### src/rtl/rv32i_pkg.sv
// Shared RV32I core constants and address type.
package rv32i_pkg;

    localparam int XLEN = 32;

    typedef logic [XLEN-1:0] addr_t;

    localparam addr_t RESET_VECTOR = 32'h0000_0000;

endpackage

### src/rtl/program_counter.sv
// Architectural PC register for the single-cycle RV32I core.
// Optional hold input enabled by defining PC_STALL_EN.
module program_counter
    import rv32i_pkg::*;
#(
    parameter int XLEN = rv32i_pkg::XLEN,
    parameter logic [XLEN-1:0] RESET_VECTOR = XLEN'(rv32i_pkg::RESET_VECTOR)
) (
    input  logic            clk,
    input  logic            reset,
    input  logic [XLEN-1:0] next_pc,
`ifdef PC_STALL_EN
    input  logic            stall,
`endif
    output logic [XLEN-1:0] pc_out,
    output logic            pc_misaligned
);

    logic [XLEN-1:0] pc_q;

`ifdef PC_STALL_EN
    always_ff @(posedge clk) begin
        if (reset) begin
            pc_q <= RESET_VECTOR;
        end else if (!stall) begin
            pc_q <= next_pc;
        end
    end
`else
    always_ff @(posedge clk) begin
        if (reset) begin
            pc_q <= RESET_VECTOR;
        end else begin
            pc_q <= next_pc;
        end
    end
`endif

    assign pc_out        = pc_q;
    assign pc_misaligned = |pc_q[1:0];

endmodule

### config.mk
export PLATFORM = ihp-sg13g2
export DESIGN_NAME = program_counter
export DESIGN_NICKNAME = d
export VERILOG_FILES = /design/src/rtl/rv32i_pkg.sv /design/src/rtl/program_counter.sv
export SDC_FILE = /design/constraint.sdc
export NUM_CORES = 1
export LEC_CHECK = 0
export BUFFER_PORTS_ARGS = -buffer_cell sg13g2_buf_2
export CAP_MARGIN = 20
export CORE_MARGIN = 17
export CORE_UTILIZATION = 35
export DETAILED_ROUTE_END_ITERATION = 8
export GPL_ROUTABILITY_DRIVEN = 0
export SLEW_MARGIN = 20
export SYNTH_ARGS = -nofsm -noshare
export SYNTH_HDL_FRONTEND = slang
export SYNTH_SLANG_ARGS = --single-unit
### constraint.sdc
create_clock -name clk -period 0.8 [get_ports clk]
set_clock_uncertainty 0.15 [all_clocks]
set_input_delay 0.16 -clock clk [delete_from_list [all_inputs] [get_ports clk]]
set_output_delay 0.16 -clock clk [all_outputs]
set_load 0.02 [all_outputs]
==> Yosys cells after proc, flatten, opt, wreduce, memory -nomap -nowiden <==
Cells that the tools add are included.
{ "totals": {"register_bits": 32, "in_bits": 34, "output_inout_bits": 33, "elab_cells": 2} }
{ "classes": {"n_reduce_logical": 1} }
{ "ops": {"columns": ["operator", "n"], "rows": [
  ["2-bit OR reduction", 1]
]} }

==> Longest topological paths before layout <==
Gate-level depths: netlist of the first run.
{ "logic_depth": {"depth_word": 1, "ltp_mapped": 3, "ltp_nobuf": 1} }

==> Worst setup path after synthesis of the first run <==
No wires, ideal clock.
{ "synth_timing": {"path_type": "register -> output", "startpoint": "reg pc_q[0], in the netlist pc_out[0]", "endpoint": "out pc_misaligned", "arrival_time_ns": 0.368, "t_required_ns": 0.490, "setup_slack_ns": 0.122, "stages_incl_launch_ff": 2, "n_path_buf": 0, "path_cell_list": "dfrbpq_1 > or2_1"} }
{ "synth_between": {"elab_chain_len": 1} }
{ "synth_rtl": {"columns": ["element", "line", "source"], "rows": [
  ["from (decl)", "program_counter.sv:19", "logic [XLEN-1:0] pc_q;"],
  ["from (signal assigned)", "program_counter.sv:34", "pc_q <= next_pc;"],
  ["2-bit OR reduction", "program_counter.sv:40", "assign pc_misaligned = |pc_q[1:0];"],
  ["to (decl)", "program_counter.sv:16", "output logic pc_misaligned"]
]} }
Every way passes these cells.

==> Worst setup path in the final report of the first run <==
{ "layout_timing": {"startpoint": "reg pc_q[1], in the netlist pc_out[1]", "endpoint": "out pc_misaligned"} }
The elaborated chain is that of the path after synthesis.

==> impl_metrics.ini, run 1 <==
[status]
outcome = finished, violations left
failed_checks = setup timing

[timing]
period_needed_ns = 0.936
drv_fanout = 0
worst_slack_ns = -0.136
tightestPinTransition_ns = 0.123
finalHoldViolations = 0
rsz0062_at_grt = true
timing.fmax_ghz = 1.07
setup_viol = 5
finalCritPeriodShare_pct = 117
final_max_slew_viol_count = 0
relSlewSlack_pct = 95.1

[cells_and_area]
final_util_pct = 67.1
largest_reg_flops = 32
syn_to_final_growth_pct = 83.4
drive_above_1_share_pct = 59.9
n_antenna_cell = 0
nNetsFinal = 248

[floorplan]
start_util_pct = 36.6
core_mm2 = 0.00591
fp.dieH_um = 113
num_io_pins = 67
num_rows = 20
die_w_um = 113
taps = 0
die_area_mm2 = 0.0127

[global_routing]
grt_pass1_vias = 888
grt_max_degree = 9
grt.total_usage_pct = 5.58
grt_pass1_wl_um = 6960
grt_overflow = 0
antenna_found_initial = 0

[detailed_routing]
finalWirelength_um = 4980
drt_first_pass_iters = 3
wire_per_inst_um = 23.5
drt_iter0_markers = 38
metal2Wirelength_um = 3260
metal3WireLength_um = 1680
ant_nets = 0
viasPerCell = 3.91
drc = 0
num_vias = 828
metal4WireLength_um = 38

[synth]
synth_most_common_cell = dfrbpq_1
synth_area_leaders = dfrbpq_1, nor2b_2, buf_16
synth_area_per_cell_um2 = 30.9
ys_types = 6
synth_top_cell_area_share_pct = 72.4
synthesis.area_mm2 = 0.00216
synth_seq_cells = 32
synth_top_cell_by_area = dfrbpq_1
seq_area_frac_synth_pct = 72.4
ys_warn_count = 1
synth_ff_type = dfrbpq_1
synthCells = 70
synth_common_cells = dfrbpq_1, nor2b_2, buf_16, nor2b_1

[power_and_ir_drop]
peakVddDrop_mv = 19.6
powerDensity_mw_per_mm2 = 888
p_leak_uw = 0.168

[clock_network]
clkTransAtPathRegs_ns = 0.04
ctsHtreeMaxLevel = 3
cts-root-buf = buf_4
cts-buffers-inserted = 9
tritoncts = done
clkSinkCount = 32
max-clock-path-buffers = 2

[critical_path]
critPathLaunchType = register
path_buf_inv = 1
cp_data_arrival_time_ns = 0.63
critPathTopFamily = flip-flops
slowest_stage = dfrbpq_2
worst_setup_path_end_kind = output port
cp_data_required_time_ns = 0.49
crit_fanout = 2
slowest_delay_ns = 0.18
critical_path_class = reg2out
path_cells = or2_1, buf_8

[flow_run]
maxCapViolCount = 0

[hold_path]
hp-class = in2reg

[placed_design]
dp_hpwl_um = 3240
pre_cts_ws_ns = 0.0584
port_buffers = 66
-- logic make-up after synthesis --
kind of cell,share of synthesized area [%]
and+or+nand+nor,18.9
other,0.335
buffers and inverters,8.38
DFF,72.4
-- layout make-up --
cell class,count,area (um^2)
tie,32,232
sequential,32,1600
multi-input combinational,33,408
timing repair buffer,106,1600
clock buffer,9,131
fill,272,1950
-- power breakdown --
group	total, uW	internal, uW	switching (uW)
sequential	2280	2260	26.2
clock	756	410	346
combinational	485	329	156
-- layout by cell type, fill, tap and decap left out --
| cell | n |
|---|---|
| tiehi | 32 |
| dfrbpq_2 | 18 |
| buf_8 | 27 |
| or2_1 | 1 |
| dlygate4sd3_1 | 33 |
| dfrbpq_1 | 14 |
| nor2b_2 | 30 |
| nor2b_1 | 2 |
| buf_2 | 41 |
| buf_4 | 11 |
| buf_1 | 3 |
-- per-stage QoR --
| stage | power [uW] | setup TNS, ns | hold slack, ns | area, um^2 | cells |
|---|---|---|---|---|---|
| 6_report | 3520 | -0.325 | 0.0879 | 3970 | 212 |
| 5_1_grt | 3650 | -1.40 | 0.0908 | 3970 | 212 |
| 4_1_cts | 3460 | -0.483 | 0.0832 | 3690 | 211 |
| 3_5_place_dp | 2550 | 0 | 0.166 | 2860 | 168 |
| 3_3_place_gp | 2550 | 0 | 0.166 | 2860 | 168 |
| 2_1_floorplan | 2460 | 0 | 0.0988 | 2390 | 101 |
-- layer usage --
| layer | track usage, % | vias up | share of wire, % |
|---|---|---|---|
| Metal4 | 0 | 0 | 0.76 |
| Metal5 | 0 | - | 0 |
| Metal3 | 6.91 | 10 | 34 |
| Metal1 | - | 491 | - |
| Metal2 | 16.6 | 327 | 65 |
-- path summary, 6_finish.rpt --
kind | cells after the start | end | startpoint
worst max-delay path | 2 | pc_misaligned | pc_out[1]
worst min-delay path | 3 | pc_out[10] | reset
-- what timing repair did --
| item | in CTS | in global routing |
|---|---|---|
| setup endpoints to repair | 33 | 33 |
| hold endpoints to repair | 32 | 0 |
| hold buffers | 33 | 0 |
| gates cloned | 0 | 0 |
| resized for setup | 16 | 30 |
| setup buffers | 1 | 1 |
| pin swaps | 0 | 1 |
Note: power is estimated with default switching activity, not from simulation.
==> run 2: changes to the inputs <==
--- a/config.mk
+++ b/config.mk
@@ -11,6 +11,7 @@
 export CORE_UTILIZATION = 35
 export DETAILED_ROUTE_END_ITERATION = 8
 export GPL_ROUTABILITY_DRIVEN = 0
+export REMOVE_ABC_BUFFERS = 1
 export SLEW_MARGIN = 20
 export SYNTH_ARGS = -nofsm -noshare
 export SYNTH_HDL_FRONTEND = slang
==> impl_metrics.ini, run 2 (same netlist as run 1, synthesis figures left out) <==
[status]
outcome = finished, violations left
failed_checks = setup timing

[cells_and_area]
ff_latch_area_mm2 = 0.00160
drive_above_1_share_pct = 61.1
n_antenna_cell = 0
largest_reg_flops = 32
syn_to_final_growth_pct = 86.0
layout_commonest_cell = buf_2
nNetsFinal = 247
n_fill_cell = 272
post-route-cell-area_mm2 = 0.00403
final_util_pct = 68.1
final_cell_mix = buf_2, dlygate4sd3_1, tiehi, nor2b_2, buf_8
multiInputGateArea_um2 = 408

[global_routing]
grt_pass1_wl_um = 6990
grt.total_usage_pct = 5.41
grt_max_degree = 9
antenna_found_initial = 0
grt_pass1_vias = 1038
grt_overflow = 0

[floorplan]
die_area_mm2 = 0.0127
die_w_um = 113
num_io_pins = 67
taps = 0
core_mm2 = 0.00591
fp.dieH_um = 113
start_util_pct = 36.6
num_rows = 20

[hold_path]
hp-class = in2reg

[timing]
tightestPinTransition_ns = 0.115
rsz0062_at_grt = true
relSlewSlack_pct = 95.4
worst_slack_ns = -0.120
finalCritPeriodShare_pct = 115
timing.fmax_ghz = 1.09
drv_fanout = 0
hold_ws_ns = 0.0283
period_needed_ns = 0.920
final_max_slew_viol_count = 0
setup_viol = 3
finalHoldViolations = 0

[detailed_routing]
num_vias = 839
drc = 0
finalWirelength_um = 4810
drt_iter0_markers = 30
drt_first_pass_iters = 4
ant_nets = 0
wire_per_inst_um = 22.8
viasPerCell = 3.98

[power_and_ir_drop]
peakVddDrop_mv = 18.5
total_power_uw = 3540
powerDensity_mw_per_mm2 = 879
p_leak_uw = 0.166

[clock_network]
tritoncts = done
clkSinkCount = 32
clkTransAtPathRegs_ns = 0.04
cts-root-buf = buf_4
cts-buffers-inserted = 9
max-clock-path-buffers = 2
ctsHtreeMaxLevel = 3

[critical_path]
critPathTopFamily = flip-flops
slowest_delay_ns = 0.18
critical_path_class = reg2out
slowest_stage = dfrbpq_1
cp_data_required_time_ns = 0.49
crit_fanout = 2
cp_data_arrival_time_ns = 0.61
path_cells = or2_1, buf_8
worst_setup_path_end_kind = output port
path_buf_inv = 1
critPathLaunchType = register

[placed_design]
dp_hpwl_um = 3260
postPlaceCellArea_mm2 = 0.00293
port_buffers = 66
pre_cts_ws_ns = 0.0630

[flow_run]
maxCapViolCount = 0
run 2: cell count changes in the layout (fill, tap and decap cells not counted):
cell	change
buf_8	+3
dfrbpq_2	+1
dfrbpq_1	-1
buf_2	-1
dlygate4sd3_1	-1
buf_4	-2
buf_16	+1
buf_1	-1
run 2: report_power, final:
part	total (uW)	switching [uW]	internal (uW)
sequential	2290	27.9	2260
combinational	497	154	343
clock	755	345	410
run 2: timing repair:
action                                  CTS  global route
endpoints found under the setup margin   29            33
resized for setup                        16            30
hold buffers                             32             0
endpoints found under the hold margin    32             0
pin swaps                                 1             1
setup buffers                             2             0
run 2: path summary, 6_finish.rpt:
path | startpoint | end | slack, ns | depth (start not counted)
setup / recovery | pc_out[0] | pc_misaligned | -0.12 | 2
hold / removal | reset | pc_out[2] | 0.03 | 3
run 2: stage by stage:
stage,std cells,TNS [ns]
2_1_floorplan,97,0
3_3_place_gp,168,0
3_5_place_dp,168,0
4_1_cts,211,-0.423
5_1_grt,211,-1.21
6_report,211,-0.275
run 2: layer usage:
layer	GRT usage (%)	share of wire, %	wire length (um)	vias to the layer above
Metal5	0	0	0	-
Metal4	0	0.17	8	0
Metal3	8.73	40	1950	2
Metal2	13.5	59	2850	349
Metal1	-	-	-	488
run 2: area by class of cell:
cell class,instances,area share (%)
Multi-Input combinational cell,33,10.1
Clock buffer,9,3.24
Tie cell,32,5.77
Timing Repair Buffer,105,41.1
Sequential cell,32,39.8
==> run 3: changes to the inputs <==
--- a/config.mk
+++ b/config.mk
@@ -5,11 +5,11 @@
 export SDC_FILE = /design/constraint.sdc
 export NUM_CORES = 1
 export LEC_CHECK = 0
-export BUFFER_PORTS_ARGS = -buffer_cell sg13g2_buf_2
 export CAP_MARGIN = 20
 export CORE_MARGIN = 17
 export CORE_UTILIZATION = 35
 export DETAILED_ROUTE_END_ITERATION = 8
+export DONT_BUFFER_PORTS = 1
 export GPL_ROUTABILITY_DRIVEN = 0
 export REMOVE_ABC_BUFFERS = 1
 export SLEW_MARGIN = 20
==> impl_metrics.ini, run 3 (same netlist as run 1, synthesis figures left out) <==
[global_routing]
grt_pass1_wl_um = 5500
gr-usage-metal2_pct = 11.2
grt_pass1_vias = 695
grt.total_usage_pct = 4.50
antenna_found_initial = 0
busiest_layer = Metal2
grtUsagemetal3_pct = 7.25
grt_overflow = 0
grt_max_degree = 24
grt_util_metal4_pct = 0

[clock_network]
tritoncts = done
clkSinkCount = 32
cts-buffers-inserted = 9
ctsHtreeMaxLevel = 3
clkTransAtPathRegs_ns = 0.04
cts-root-buf = buf_4
max-clock-path-buffers = 2

[detailed_routing]
num_vias = 605
wire_per_inst_um = 26.7
metal4WireLength_um = 0
metal3WireLength_um = 1790
metal2Wirelength_um = 2010
drt_first_pass_iters = 2
viasPerCell = 4.26
ant_nets = 0
drt_iter0_markers = 17
finalWirelength_um = 3800
drc = 0

[critical_path]
path_depth = 1
worst_setup_path_end_kind = output port
cp_data_arrival_time_ns = 0.56
path_buf_inv = 0
slowest_delay_ns = 0.18
cp_data_required_time_ns = 0.49
crit_start = pc_out[1]
endpoint = pc_misaligned
slowest_stage = dfrbpq_1
critPathLaunchType = register
critPathTopFamily = flip-flops
crit_fanout = 2
critical_path_class = reg2out
path_cells = or2_2

[status]
outcome = finished, violations left
failed_checks = setup timing

[power_and_ir_drop]
p_seq_share_pct = 70.8
p_int_uw = 2810
powerDensity_mw_per_mm2 = 1120
p_sw_share_pct = 14.0
peakVddDrop_mv = 5.14
power_switching_uw = 459
power.share.clock_pct = 23.0
p_comb_share_pct = 6.2
p_leak_uw = 0.213

[timing]
fin_setup_tns_ns = -0.129
timing.fmax_ghz = 1.14
finalHoldViolations = 0
worst_slack_ns = -0.0738
drv_fanout = 0
period_needed_ns = 0.874
finalCritPeriodShare_pct = 109
rsz0062_at_grt = true
setup_viol = 3
tightestPinTransition_ns = 0.111
final_max_slew_viol_count = 0
relSlewSlack_pct = 95.6

[floorplan]
die_w_um = 113
start_util_pct = 36.6
taps = 0
num_rows = 20
die_area_mm2 = 0.0127
core_mm2 = 0.00591
num_io_pins = 67
fp.dieH_um = 113

[placed_design]
dp_hpwl_um = 2680
port_buffers = 0

[cells_and_area]
nNetsFinal = 178
drive_above_1_share_pct = 35.9
n_antenna_cell = 0
largest_reg_flops = 32
syn_to_final_growth_pct = 35.1
n_fill_cell = 314
final_cell_mix = dlygate4sd3_1, tiehi, nor2b_2, dfrbpq_1, buf_4
final_util_pct = 49.4

[hold_path]
hp-class = in2reg
holdPathStages = 2

[flow_run]
maxCapViolCount = 0
[run 3: cell count changes in the layout (fill, tap and decap cells not counted), sizes merged]
cell         delta
buf            -70
dlygate4sd2     +1
[run 3: area by class of cell]
| cell class | count | area, um^2 | share of cell area (%) |
|---|---|---|---|
| sequential | 32 | 1580 | 54.2 |
| multi-input combinational | 33 | 410 | 14.0 |
| timing repair buffer | 36 | 568 | 19.4 |
| tie | 32 | 232 | 7.94 |
| clock buffer | 9 | 131 | 4.47 |
[run 3: timing repair]
| item | 4_1_cts | 5_1_grt |
|---|---|---|
| gates resized for setup | 1 | 13 |
| setup buffers | 0 | 0 |
| pin swaps | 1 | 0 |
| cloned | 0 | 0 |
| setup endpoints to repair | 3 | 20 |
| hold endpoints to repair | 32 | 0 |
| hold buffers | 33 | 0 |
[run 3: how the worst min path moves through the flow]
| stage | slack, ns | endpoint | from |
|---|---|---|---|
| floorplan | 0.06 | pc_out[0] | reset |
| global placement | 0.08 | pc_out[2] | reset |
| detailed placement | 0.08 | pc_out[16] | reset |
| CTS | 0.21 | pc_out[2] | reset |
| global route | 0.09 | pc_out[0] | reset |
| finish | 0.1 | pc_out[0] | reset |
[run 3: metal layers]
metal   vias up  share of wire [%]
Metal1      354                  -
Metal2      251                 53
Metal3        0                 47
Metal4        0                  0
Metal5        -                  0
[run 3: power groups by stage]
stage               logic [uW]  registers (uW)  clock network, uW
finish                     202            2320                752
global placement          91.4            2330                  0
CTS                        195            2310                788
global route               217            2320                857
floorplan                 82.3            2320                  0
detailed placement        93.5            2330                  0
[run 3: through the flow]
stage                     hold WS (ns)  cell area, um^2  instances  power, uW  setup WS, ns
after floorplan                 0.0604             2210         97       2400         0.122
after CTS                        0.205             2890        141       3290       -0.0855
final                           0.0974             2920        142       3270       -0.0738
after detailed placement        0.0814             2220         99       2420         0.160
after global placement          0.0761             2220         99       2420         0.169
after global routing            0.0950             2920        142       3390        -0.120
